==> config.mk <==
export PLATFORM = ihp-sg13g2
export DESIGN_NAME = shift_deserializer
export DESIGN_NICKNAME = d
export VERILOG_FILES = /design/src/rtl/shift_deserializer.sv
export SDC_FILE = /design/constraint.sdc
export NUM_CORES = 1
export LEC_CHECK = 0
export ABC_AREA = 1
export BUFFER_PORTS_ARGS = -buffer_cell sg13g2_buf_2
export CELL_PAD_IN_SITES_DETAIL_PLACEMENT = 0
export CELL_PAD_IN_SITES_GLOBAL_PLACEMENT = 2
export CORE_MARGIN = 20
export CORE_UTILIZATION = 35
export CTS_BUF_LIST = sg13g2_buf_8
export CTS_CLUSTER_DIAMETER = 50
export DETAILED_ROUTE_END_ITERATION = 16
export GPL_TIMING_DRIVEN = 1
export MAX_ROUTING_LAYER = Metal4
export PLACE_DENSITY = 0.76
export SLEW_MARGIN = 20
export SYNTH_ARGS = -nofsm -noshare
export SYNTH_HDL_FRONTEND = slang
export SYNTH_SLANG_ARGS = --single-unit
==> constraint.sdc <==
create_clock -name clk -period 1 [get_ports clk]
set_input_delay 0.2 -clock clk [delete_from_list [all_inputs] [get_ports clk]]
set_output_delay 0.2 -clock clk [all_outputs]
set_load 0.01 [all_outputs]
==> src/rtl/shift_deserializer.sv <==
// shift_deserializer: collects a 1-bit serial stream into WIDTH-bit words.
// Each word can be sent MSB-first or LSB-first. Finished words go to a
// one-entry valid/ready output buffer. If a word finishes while that buffer
// is still full, the word is dropped and a sticky overrun flag is set.
// Optional feature: define PARITY_EN to expect one even-parity bit after each
// word. The check result is reported on parity_err alongside dout.
module shift_deserializer #(
  parameter int WIDTH = 16
) (
  input  logic             clk,
  input  logic             rst,
  input  logic             sin,
  input  logic             sin_valid,
  input  logic             dir,
  input  logic             sync,
  output logic [WIDTH-1:0] dout,
  output logic             dout_valid,
  input  logic             dout_ready,
  output logic             overrun,
  input  logic             ovr_clr,
  output logic             parity_err
);
  localparam int CW = $clog2(WIDTH + 1);
  localparam logic [CW-1:0] LAST = CW'(WIDTH - 1);

  typedef enum logic {COLLECT = 1'b0, PAR = 1'b1} state_t;

  state_t           state, state_next;
  logic [WIDTH-1:0] shreg, shreg_next;
  logic [CW-1:0]    bit_cnt, cnt_next, cnt_eff;
  logic             dir_l, dir_l_next, dir_eff;
  logic             data_bit;
  // done is a one-cycle pulse: shreg holds a finished word that is waiting
  // to enter the output buffer.
  logic             done, done_next;
  logic             load, drop;
`ifdef PARITY_EN
  logic             par_bad, par_bad_next;
`endif

  // State register; sync and reset both return to collecting data bits.
  always_ff @(posedge clk or negedge rst) begin
    if (!rst) state <= COLLECT;
    else      state <= state_next;
  end

  // Next-state, shift and bit-count logic.
  always_comb begin
    state_next = state;
    shreg_next = shreg;
    cnt_next   = bit_cnt;
    dir_l_next = dir_l;
    done_next  = 1'b0;
`ifdef PARITY_EN
    par_bad_next = 1'b0;
`endif
    // A sync makes the bit on this edge bit 0 of a fresh word.
    cnt_eff  = sync ? '0 : bit_cnt;
    data_bit = sync || (state == COLLECT);
    // Direction is taken live on the first bit, then held for the rest of the word.
    dir_eff  = (cnt_eff == '0) ? dir : dir_l;

    if (sync) begin
      state_next = COLLECT;
      cnt_next   = '0;
    end

    if (sin_valid) begin
      if (data_bit) begin
        dir_l_next = dir_eff;
        shreg_next = dir_eff ? {sin, shreg[WIDTH-1:1]} : {shreg[WIDTH-2:0], sin};
        if (cnt_eff == LAST) begin
          cnt_next = '0;
`ifdef PARITY_EN
          state_next = PAR;
`else
          done_next = 1'b1;
`endif
        end else begin
          cnt_next = cnt_eff + 1'b1;
        end
      end
`ifdef PARITY_EN
      else begin
        // The parity bit is not shifted in; it only qualifies the held word.
        done_next    = 1'b1;
        par_bad_next = (^shreg) ^ sin;
        state_next   = COLLECT;
      end
`endif
    end
  end

  // Shift register, bit counter, latched direction and completion pulse.
  always_ff @(posedge clk or negedge rst) begin
    if (!rst) begin
      shreg   <= '0;
      bit_cnt <= '0;
      dir_l   <= 1'b0;
      done    <= 1'b0;
    end else begin
      shreg   <= shreg_next;
      bit_cnt <= cnt_next;
      dir_l   <= dir_l_next;
      done    <= done_next;
    end
  end

  // A finished word enters the buffer when the buffer is empty or is being
  // drained on this same edge; otherwise the word is lost.
  assign load = done && (!dout_valid || dout_ready);
  assign drop = done && !load;

  // Output buffer, handshake and sticky overrun (a new drop beats a clear).
  always_ff @(posedge clk or negedge rst) begin
    if (!rst) begin
      dout       <= '0;
      dout_valid <= 1'b0;
      overrun    <= 1'b0;
    end else begin
      if (load) begin
        dout       <= shreg;
        dout_valid <= 1'b1;
      end else if (dout_valid && dout_ready) begin
        dout_valid <= 1'b0;
      end
      if (drop)         overrun <= 1'b1;
      else if (ovr_clr) overrun <= 1'b0;
    end
  end

`ifdef PARITY_EN
  // Parity result is captured with the word and tracks dout.
  always_ff @(posedge clk or negedge rst) begin
    if (!rst) begin
      par_bad    <= 1'b0;
      parity_err <= 1'b0;
    end else begin
      par_bad <= par_bad_next;
      if (load) parity_err <= par_bad;
    end
  end
`else
  assign parity_err = 1'b0;
`endif

endmodule

==> results of run 1 <==
cell type report:
cell class	count	share of cell area [%]
Tie cell	1	0.1710
Sequential cell	41	47.46
Timing Repair Buffer	63	14.62
Inverter	20	2.907
Clock inverter	7	0.8978
Clock buffer	9	5.002
Multi-Input combinational cell	140	28.94
logic make-up (layout without fill, tap and decap cells):
logic type      after synthesis  count (layout)  share of synthesized area [%]
xor+xnor                      3               3                          1.259
flops                        41              41                          58.08
simple gates                116             116                          27.96
compound gates               20              20                          5.247
other cells                   1               1                         0.2099
buf+inv                      31              99                          6.716
mux                           1               1                         0.5247
power breakdown:
part           switching (mW)  total (mW)  internal [mW]
logic                   0.324       0.555          0.231
registers              0.0581        2.53           2.47
clock network           0.451        1.13          0.682
total                   0.833        4.22           3.39
per-layer routing:
metal	global-route usage, %	up-vias	part of all wire (%)	wire length [um]
Metal5	-	-	0	0
Metal4	0	0	1.1	65
Metal3	7.808	4	47	2804
Metal2	10.62	659	52	3129
Metal1	-	847	-	-
worst max-delay path by stage:
| stage | from | endpoint | cells past startpoint |
|---|---|---|---|
| 2_1_floorplan | sync | shreg[10] | 10 |
| 3_3_place_gp | sync | shreg[8] | 10 |
| 3_5_place_dp | sync | shreg[8] | 10 |
| 4_1_cts | bit_cnt[4] | shreg[9] | 7 |
| 5_1_grt | bit_cnt[4] | shreg[2] | 8 |
| 6_report | bit_cnt[4] | shreg[9] | 8 |
worst register-to-register path: cells and delay by family (launching register included):
kind	cells	stage delay [ns]
flops	1	0.18
compound gates	1	0.15
buf+inv	2	0.20
simple gates	5	0.31
stage by stage:
stage	power (mW)	area [um2]	instances	hold slack, ns
after floorplan	2.916	3458	213	0.2564
after global placement	3.097	3930	262	0.2762
after detailed placement	3.093	3930	262	0.2795
after CTS	4.240	4180	278	0.2172
after global routing	4.407	4244	281	0.2160
final	4.221	4244	281	0.2192
state kept, by name, summed over array words and instances, names as in the netlist:
| signal | cells |
|---|---|
| done | 1 |
| overrun | 1 |
| shreg | 16 |
| dout | 16 |
| bit_cnt | 5 |
| dout_valid | 1 |
| dir_l | 1 |
cell usage in the layout, fill, tap and decap left out, drive strengths merged, types with 2 or more instances in the layout:
cell,synthesis,layout
buf,11,72
nand2b,3,3
xnor2,2,2
nand3,33,33
nor2,2,2
dfrbpq,41,41
inv,20,27
o21ai,19,19
nand2,76,76
repair_timing:
item | 4_1_cts | 5_1_grt
endpoints found under the setup margin | 0 | 18
resized for setup | 0 | 10
setup buffers | 0 | 3
==> summary.md, run 1 <==
| Metric | Value |
|---|---|
| CTS H-Tree Depth | `3` |
| Multi-input logic area | `0.001228 mm2` |
| Clock Skew | `0.002550 ns` |
| Worst-path cell chain | `o21ai_1, nand3_1, buf_4, nand2_2, buf_8, nand2_2, nand3_1, nand2_1` |
| Max Slew Vio Count | `0` |
| Cell family with most CP delay | `simple AND/OR/NAND/NOR gates` |
| CTS Buf Count | `9` |
| Post-DP HPWL | `4490 um` |
| Commonest cells in the synthesized netlist | `62 x nand2_1, 41 x dfrbpq_1, 33 x nand3_1` |
| Total GRT Usage | `6.305%` |
| Antenna Nets Post-Route | `0` |
| Worst hold path depth | `3` |
| Startpoint Class | `flip-flop` |
| Synth Warn # | `1` |
| 1st-iter DRT viols | `87` |
| Worst Setup End Kind | `flip-flop` |
| Clock Sinks | `41` |
| Drt total wl | `5998 um` |
| Via-to-Cell Ratio | `5.374` |
| VDD IR-drop max | `7.783 mV` |
| Die height | `139.4 um` |
| Syn Std Cell Area | `0.003458 mm2` |
| Crit path required time | `1.05 ns` |
| Synthesized flop and latch total | `41` |
| Min-delay src | `ovr_clr` |
| Distinct cells, synth | `21` |
| CTS tree | `done` |
| Largest net degree at the start of global routing | `9` |
| Syn avg cell area | `16.24 um2` |
| Initial antenna violation count | `0` |
| Slowest-stage cell, CP | `dfrbpq_2` |
| RSZ-0062 raised after global routing | `true` |
| Post-Route Setup TNS | `0 ns` |
| Final core occ | `45.42%` |
| Peak Freq | `1.039 GHz` |
| Die ar. | `0.01943 mm2` |
| Setup slack at placement | `-0.08859 ns` |
| P per Cell Area | `994.5 mW/mm2` |
| Hold_buf cts | `0` |
| Fill count | `575` |
| FF-to-FF path depth | `8` |
| Crit path time final | `0.9628 ns` |
| Detailed Routing Iterations Pass 1 | `4` |
| Worst-margin pin slew | `0.2020 ns` |
| Mapped Nets | `221` |
| Setup-failing EPs final | `0` |
| R2r startpoint | `bit_cnt[4]` |
| Final period utilization | `96.28%` |
| Initial core utilization | `37.01%` |
| Num rows | `25` |
| Setup CP Type | `flip-flop to flip-flop` |
| Max-Cap Viols | `0` |
| Share of cells above drive strength 1 | `25.62%` |
| Post-route DRC | `0` |
| P&R area growth vs syn | `22.72%` |
| Well Taps | `0` |
| Register area | `0.002014 mm2` |
| I/O Buffers | `25` |
| Max-fanout violation count | `0` |
| Routed via count | `1510` |
| Reg clk slew, reported paths | `0.03 ns` |
| R2R Path End | `shreg[9]` |
| N_diodes | `0` |
| Largest stage delay, worst path | `0.18 ns` |
| Cells after Synth | `213` |
| Relative slew slack | `91.94%` |
| Clock Path Buffers | `2` |
| R2R Setup Slk | `0.04 ns` |
| Lkg Pwr | `340.8 nW` |
| Setup WS post-layout | `0.03725 ns` |
| Top FF cell, synth | `dfrbpq_1` |
| Status | `finished clean` |
| Worst path bufs/invs | `2` |
| Min-Delay Path Class | `primary input to flip-flop` |
| Synth top area share | `58.08%` |
| First-pass GRT wire length | `9712 um` |
| Core area | `0.009344 mm2` |
| Clock Latency Late Sink | `0.17 ns` |
| Worst Path Max Fanout | `7` |
| Arr. time, crit path | `1.02 ns` |
| IO Count | `27` |
| Main area contributors after synthesis | `dfrbpq_1 58%, nand2_1 13%, nand3_1 8.7%` |
| GRT Residual Overflow | `0` |
| Leading area contributor after synthesis | `dfrbpq_1` |
| Post-DR wirelength/cell | `21.35 um` |
| NumNets Final | `284` |
| Register area share after synthesis | `58.08%` |
| Chip width | `139.4 um` |
| Vias in the first global route | `1652` |
| Most numerous cell in the Yosys netlist | `nand2_1` |
| Root buf cell | `buf_8` |
| Final Hold Violating Endpoints | `0` |
| Min-Delay Endpoint | `overrun` |
| Gpl congestion | `0.5887` |
Note: power is estimated with default switching activity, not from simulation.
==> run 2: changes to the inputs <==
Settings changed: ABC_AREA 1 to default, BUFFER_PORTS_ARGS -buffer_cell sg13g2_buf_2 to default, CORE_UTILIZATION 35 to 42, DONT_BUFFER_PORTS from default to 1, PLACE_DENSITY 0.76 to 0.75.
==> summary.md, run 2 <==
| Metric | Value |
|---|---|
| Die height | `128.1 um (was 139.4 um)` |
| Status | `complete, but fails checks (was finished clean)` |
| I/O Buffers | `0 (was 25)` |
| Drt total wl | `4371 um (was 5998 um)` |
| Lkg Pwr | `260.3 nW (was 340.8 nW)` |
| Commonest non-fill, non-tap cell in the layout | `mux2_1 (was nand2_1)` |
| Relative slew slack | `90.97% (was 91.94%)` |
| Share of cells above drive strength 1 | `13.89% (was 25.62%)` |
| Startpoint Class | `flip-flop (unchanged)` |
| Register area share after synthesis | `61.60% (was 58.08%)` |
| Most frequent cells in the layout | `49 x mux2_1, 39 x dfrbpq_1, 11 x buf_8 (was 57 x nand2_1, 38 x dfrbpq_1, 33 x nand3_1)` |
| Routed length on Metal2 | `2283 um (was 3129 um)` |
| First-pass GRT wire length | `6854 um (was 9712 um)` |
| Setup-failing EPs final | `11 (was 0)` |
| Crit path time final | `1.011 ns (was 0.9628 ns)` |
| GRT Residual Overflow | `0 (unchanged)` |
| Most numerous cell in the Yosys netlist | `mux2_1 (was nand2_1)` |
| Arr. time, crit path | `1.06 ns (was 1.02 ns)` |
| Total GRT Usage | `5.619% (was 6.305%)` |
| Clock Path Buffers | `2 (unchanged)` |
| Post-CTS Setup Inserts | `0 (unchanged)` |
| Violated checks | `setup timing` |
| Setup CP Type | `flip-flop to flip-flop (unchanged)` |
| R2r startpoint | `bit_cnt[0] (was bit_cnt[4])` |
| NumNets Final | `147 (was 284)` |
| Max-Cap Viols | `0 (unchanged)` |
| Worst Path Max Fanout | `8 (was 7)` |
| Peak Freq | `0.9896 GHz (was 1.039 GHz)` |
| Max-fanout violation count | `0 (unchanged)` |
| Post-DP HPWL | `2940 um (was 4490 um)` |
| RSZ-0062 raised after global routing | `true (unchanged)` |
| Top FF cell, synth | `dfrbpq_1 (unchanged)` |
| Largest net degree at the start of global routing | `42 (was 9)` |
| Clock Sinks | `41 (unchanged)` |
| CTS Buf Count | `9 (unchanged)` |
| Final Hold Violating Endpoints | `0 (unchanged)` |
| VDD IR-drop max | `5.259 mV (was 7.783 mV)` |
| Max Slew Vio Count | `0 (unchanged)` |
| CTS tree | `done (unchanged)` |
| Overall power | `4.301 mW (was 4.221 mW)` |
| Num rows | `22 (was 25)` |
| Crit path required time | `1.05 ns (about the same)` |
| Post-Route Setup TNS | `-0.05238 ns (was 0 ns)` |
| Detailed Routing Iterations Pass 1 | `3 (was 4)` |
| Worst Setup SP | `bit_cnt[0] (was bit_cnt[4])` |
| Via-to-Cell Ratio | `6.403 (was 5.374)` |
| Cells after Synth | `123 (was 213)` |
| Post-route DRC | `0 (unchanged)` |
| Hold_buf cts | `0 (unchanged)` |
| Distinct cells, synth | `19 (was 21)` |
| Clock Skew | `0.003445 ns (was 0.002550 ns)` |
| Placed instance count | `128 (was 262)` |
| CTS H-Tree Depth | `3 (unchanged)` |
| Synth top area share | `61.60% (was 58.08%)` |
| Initial antenna violation count | `0 (unchanged)` |
| 1st-iter DRT viols | `34 (was 87)` |
| End of the critical path | `shreg[8] (was shreg[9])` |
| Multi-input logic area | `0.001136 mm2 (was 0.001228 mm2)` |
| DR WL Metal4 | `6 um (was 65 um)` |
| Well Taps | `0 (unchanged)` |
| Clock Latency Late Sink | `0.17 ns (about the same)` |
| FF-to-FF path depth | `6 (was 8)` |
| Mapped Nets | `131 (was 221)` |
| Setup slack at placement | `-0.04109 ns (was -0.08859 ns)` |
| Root buf cell | `buf_8 (unchanged)` |
| Metal3 Wirelength | `2080 um (was 2804 um)` |
| Die ar. | `0.01641 mm2 (was 0.01943 mm2)` |
| Worst Setup End Kind | `flip-flop (unchanged)` |
| Final core occ | `48.46% (was 45.42%)` |
| Final hold slack | `0.08461 ns (was 0.2192 ns)` |
| Antenna Nets Post-Route | `0 (unchanged)` |
| Worst-margin pin slew | `0.2264 ns (was 0.2020 ns)` |
| Main area contributors after synthesis | `dfrbpq_1 62%, mux2_1 28%, buf_16 1.4% (was dfrbpq_1 58%, nand2_1 13%, nand3_1 8.7%)` |
| Syn Std Cell Area | `0.003260 mm2 (was 0.003458 mm2)` |
| Post-DR wirelength/cell | `30.35 um (was 21.35 um)` |
| DP Area | `0.003280 mm2 (was 0.003930 mm2)` |
| Min-Delay Path Class | `primary input to flip-flop (unchanged)` |
| Leading area contributor after synthesis | `dfrbpq_1 (unchanged)` |
| Vias in the first global route | `1043 (was 1652)` |
| Reg clk slew, reported paths | `0.03 ns (about the same)` |
| P&R area growth vs syn | `8.570% (was 22.72%)` |
| Final period utilization | `101.1% (was 96.28%)` |
| Fill count | `388 (was 575)` |
| Routed via count | `922 (was 1510)` |
| R2R Path End | `shreg[8] (was shreg[9])` |
| Syn avg cell area | `26.51 um2 (was 16.24 um2)` |
| Commonest cells in the synthesized netlist | `50 x mux2_1, 41 x dfrbpq_1, 5 x nand2b_1 (was 62 x nand2_1, 41 x dfrbpq_1, 33 x nand3_1)` |
| Register area | `0.002012 mm2 (was 0.002014 mm2)` |
| Initial core utilization | `44.63% (was 37.01%)` |
| Top Registers | `dout (16), shreg (16), bit_cnt (5) (unchanged)` |
| IO Count | `27 (unchanged)` |
| Gpl congestion | `0.6052 (was 0.5887)` |
| N_diodes | `0 (unchanged)` |
| Setup WS post-layout | `-0.01055 ns (was 0.03725 ns)` |
| Fin cells | `144 (was 281)` |
| R2R Setup Slk | `-0.01 ns (was 0.04 ns)` |
| Layout Cell Area excl Fill | `0.003540 mm2 (was 0.004244 mm2)` |
| Synth Warn # | `1 (unchanged)` |
| Core area | `0.007305 mm2 (was 0.009344 mm2)` |
| Chip width | `128.1 um (was 139.4 um)` |
| Synthesized flop and latch total | `41 (unchanged)` |
| P per Cell Area | `1215 mW/mm2 (was 994.5 mW/mm2)` |
run 2: area by class of cell:
| class | count | area share, % |
|---|---|---|
| flip-flops and latches | 41 | 56.84 |
| multi-input cells | 72 | 32.09 |
| clock buffers | 9 | 5.997 |
| repair buffers | 11 | 3.332 |
| clock inverters | 7 | 1.076 |
| inverters | 3 | 0.4613 |
| tie cells | 1 | 0.2050 |
run 2: worst min path at each step:
stage	from	cells after the start	slack (ns)	end
3_5_place_dp	sync	1	0.26	bit_cnt[2]
3_3_place_gp	sync	1	0.26	bit_cnt[1]
2_1_floorplan	sync	1	0.26	bit_cnt[1]
4_1_cts	sync	1	0.08	bit_cnt[2]
6_report	sync	1	0.08	bit_cnt[2]
5_1_grt	sync	1	0.07	bit_cnt[2]
run 2: layer usage:
| metal | up-vias | global-route usage [%] | part of all wire (%) |
|---|---|---|---|
| Metal1 | 496 | - | - |
| Metal2 | 424 | 9.604 | 52 |
| Metal5 | - | - | 0 |
| Metal3 | 2 | 6.861 | 48 |
| Metal4 | 0 | 0 | 0.14 |
run 2: worst max-delay path: stages, from the launching register on:
cell	delay (ns)
dfrbpq_2	0.18
nor3_2	0.10
a21oi_2	0.07
mux2_2	0.17
buf_8	0.10
mux2_1	0.16
mux2_1	0.12
run 2: cell families (layout without fill, tap and decap cells):
| logic type | count (synthesis) | after routing | synth area share (%) |
|---|---|---|---|
| AOI/OAI and AO/OA | 3 | 3 | 0.8347 |
| buffers and inverters | 9 | 30 | 3.561 |
| and+or+nand+nor | 15 | 15 | 4.174 |
| xor gates and xnor gates | 4 | 4 | 1.781 |
| DFF | 41 | 41 | 61.60 |
| other | 1 | 1 | 0.2226 |
| muxes | 50 | 50 | 27.82 |
run 2: timing repair:
item | in CTS | in global routing
hold endpoints to repair | 0 | 0
gates resized for setup | 3 | 0
endpoints found under the setup margin | 16 | 16
pin swaps | 1 | 1
run 2: where the power goes:
group | switching [mW] | internal [mW] | total [mW]
logic | 0.109 | 0.330 | 0.439
registers | 0.158 | 2.59 | 2.75
clock network | 0.430 | 0.681 | 1.11
==> run 3: changes to the inputs <==
Settings changed: REMOVE_ABC_BUFFERS from default to 1.
==> summary.md, run 3 (synthesis results as in run 2) <==
| Metric | Value |
|---|---|
| Status | `complete, but fails checks (unchanged)` |
| Violated checks | `setup timing (unchanged)` |
| Lkg Pwr | `255.7 nW (was 260.3 nW)` |
| Hold_buf cts | `0 (unchanged)` |
| Most frequent cells in the layout | `49 x mux2_1, 41 x dfrbpq_1, 11 x buf_8 (was 49 x mux2_1, 39 x dfrbpq_1, 11 x buf_8)` |
| Relative slew slack | `91.42% (was 90.97%)` |
| Comb pwr share | `10.2% (about the same)` |
| VDD IR-drop max | `7.385 mV (was 5.259 mV)` |
| Final Hold Violating Endpoints | `0 (unchanged)` |
| Total GRT Usage | `5.505% (was 5.619%)` |
| Worst Path Max Fanout | `8 (unchanged)` |
| Worst-path cell chain | `nor3_2, a21oi_2, mux2_2, buf_8, mux2_1, mux2_1 (unchanged)` |
| Internal power | `3.601 mW (was 3.604 mW)` |
| Initial core utilization | `44.63% (unchanged)` |
| Core area | `0.007305 mm2 (unchanged)` |
| Reg power frac | `64.2% (was 63.9%)` |
| Routed via count | `900 (was 922)` |
| Gpl congestion | `0.6000 (was 0.6052)` |
| Largest stage delay, worst path | `0.18 ns (about the same)` |
| Max-Cap Viols | `0 (unchanged)` |
| Drt total wl | `4299 um (was 4371 um)` |
| Clock Latency Late Sink | `0.17 ns (about the same)` |
| Num rows | `22 (unchanged)` |
| I/O Buffers | `0 (unchanged)` |
| Final core occ | `48.66% (was 48.46%)` |
| Top Registers | `dout (16), shreg (16), bit_cnt (5) (unchanged)` |
| Vias in the first global route | `1037 (was 1043)` |
| Clock network power share | `25.6% (was 25.8%)` |
| Cell family with most CP delay | `multiplexers (unchanged)` |
| Max-fanout violation count | `0 (unchanged)` |
| Most frequent CP cell | `mux2_1 (unchanged)` |
| Antenna Nets Post-Route | `0 (unchanged)` |
| Setup WS post-layout | `-0.02005 ns (was -0.01055 ns)` |
| Via-to-Cell Ratio | `6.207 (was 6.403)` |
| Share of cells above drive strength 1 | `12.41% (was 13.89%)` |
| P&R area growth vs syn | `9.015% (was 8.570%)` |
| Max Slew Vio Count | `0 (unchanged)` |
| Setup-failing EPs final | `16 (was 11)` |
| Sw Share | `16.05% (was 16.20%)` |
| Slowest-stage cell, CP | `dfrbpq_1 (was dfrbpq_2)` |
| Worst path bufs/invs | `1 (unchanged)` |
| Detailed Routing Iterations Pass 1 | `4 (was 3)` |
| Post-route DRC | `0 (unchanged)` |
| DR WL Metal4 | `39 um (was 6 um)` |
| Min-Delay Path Class | `primary input to flip-flop (unchanged)` |
| Routed length on Metal2 | `2432 um (was 2283 um)` |
| Largest net degree at the start of global routing | `42 (unchanged)` |
| Psw | `688.3 uW (was 696.8 uW)` |
| Fin cells | `145 (was 144)` |
| Placed instance count | `128 (unchanged)` |
| Root buf cell | `buf_8 (unchanged)` |
| CTS tree | `done (unchanged)` |
| Crit path time final | `1.020 ns (was 1.011 ns)` |
| Post-DP HPWL | `3001 um (was 2940 um)` |
| Post-DR wirelength/cell | `29.65 um (was 30.35 um)` |
| P per Cell Area | `1207 mW/mm2 (was 1215 mW/mm2)` |
| Die ar. | `0.01641 mm2 (unchanged)` |
| Chip width | `128.1 um (unchanged)` |
| Die height | `128.1 um (unchanged)` |
| NumNets Final | `148 (was 147)` |
| CTS Buf Count | `9 (unchanged)` |
| Clock Path Buffers | `2 (unchanged)` |
| Clock Skew | `0.002725 ns (was 0.003445 ns)` |
| Initial antenna violation count | `0 (unchanged)` |
| Final period utilization | `102.0% (was 101.1%)` |
| Setup slack at placement | `-0.07632 ns (was -0.04109 ns)` |
| Arr. time, crit path | `1.07 ns (was 1.06 ns)` |
| Clock Sinks | `41 (unchanged)` |
| RSZ-0062 raised after global routing | `true (unchanged)` |
| CTS H-Tree Depth | `3 (unchanged)` |
| Final hold slack | `0.08448 ns (was 0.08461 ns)` |
| GRT Residual Overflow | `0 (unchanged)` |
| Layout Cell Area excl Fill | `0.003554 mm2 (was 0.003540 mm2)` |
| Crit path required time | `1.05 ns (about the same)` |
| Peak Freq | `0.9803 GHz (was 0.9896 GHz)` |
| DP Area | `0.003282 mm2 (was 0.003280 mm2)` |
| Startpoint Class | `flip-flop (unchanged)` |
| Well Taps | `0 (unchanged)` |
| 1st-iter DRT viols | `44 (was 34)` |
| First-pass GRT wire length | `6811 um (was 6854 um)` |
| Worst Setup End Kind | `flip-flop (unchanged)` |
| Fill count | `407 (was 388)` |
| Metal3 Wirelength | `1827 um (was 2080 um)` |
| Reg clk slew, reported paths | `0.03 ns (about the same)` |
| Setup CP Type | `flip-flop to flip-flop (unchanged)` |
| Worst-margin pin slew | `0.2151 ns (was 0.2264 ns)` |
| IO Count | `27 (unchanged)` |
| Commonest non-fill, non-tap cell in the layout | `mux2_1 (unchanged)` |
| N_diodes | `0 (unchanged)` |
## run 3: through the flow
stage                     total power [mW]  TNS (ns)
final                                4.290   -0.2314
after global placement               3.190   -0.6289
after floorplan                      3.079    -2.780
after CTS                            4.325   -0.3714
after global routing                 4.447   -0.9751
after detailed placement             3.205    -1.023
## run 3: cell type report
cell class              count  area [um2]  share of cell area, %
multi-input cells          72        1143                  32.16
inverters                   3       16.33                 0.4594
tie cells                   1       7.258                 0.2042
repair buffers             12       128.8                  3.624
clock buffers               9       212.3                  5.972
flip-flops and latches     41        2009                  56.51
clock inverters             7       38.10                  1.072
## run 3: power groups by stage
stage	logic, mW	registers (mW)	clock network [mW]
after floorplan	0.367	2.71	0
after global routing	0.467	2.78	1.20
after CTS	0.435	2.76	1.13
after global placement	0.422	2.77	0
final	0.437	2.75	1.10
after detailed placement	0.429	2.78	0
## run 3: per-layer routing
| layer | part of all wire, % | up-vias | GRT usage, % |
|---|---|---|---|
| Metal1 | - | 501 | - |
| Metal2 | 57 | 395 | 10.19 |
| Metal3 | 42 | 4 | 6.131 |
| Metal4 | 0.91 | 0 | 0 |
| Metal5 | 0 | - | - |
## run 3: final timing paths
check | start | to | slack, ns | depth (start not counted)
worst min register to register | done | dout_valid | 0.30 | 2
min in group asynchronous | rst | dout_valid | 0.13 | 0
worst min-delay path | sync | bit_cnt[1] | 0.08 | 1
worst max register to register | bit_cnt[2] | shreg[3] | -0.02 | 6
max in group asynchronous | rst | dout[9] | 0.84 | 0
worst max-delay path | bit_cnt[2] | shreg[3] | -0.02 | 6
## run 3: what timing repair did
action                     in CTS  in global routing
hold endpoints to repair        0                  0
setup endpoints to repair      16                 17
gates resized for setup         2                  1
setup buffers                   0                  1
pin swaps                       2                  0
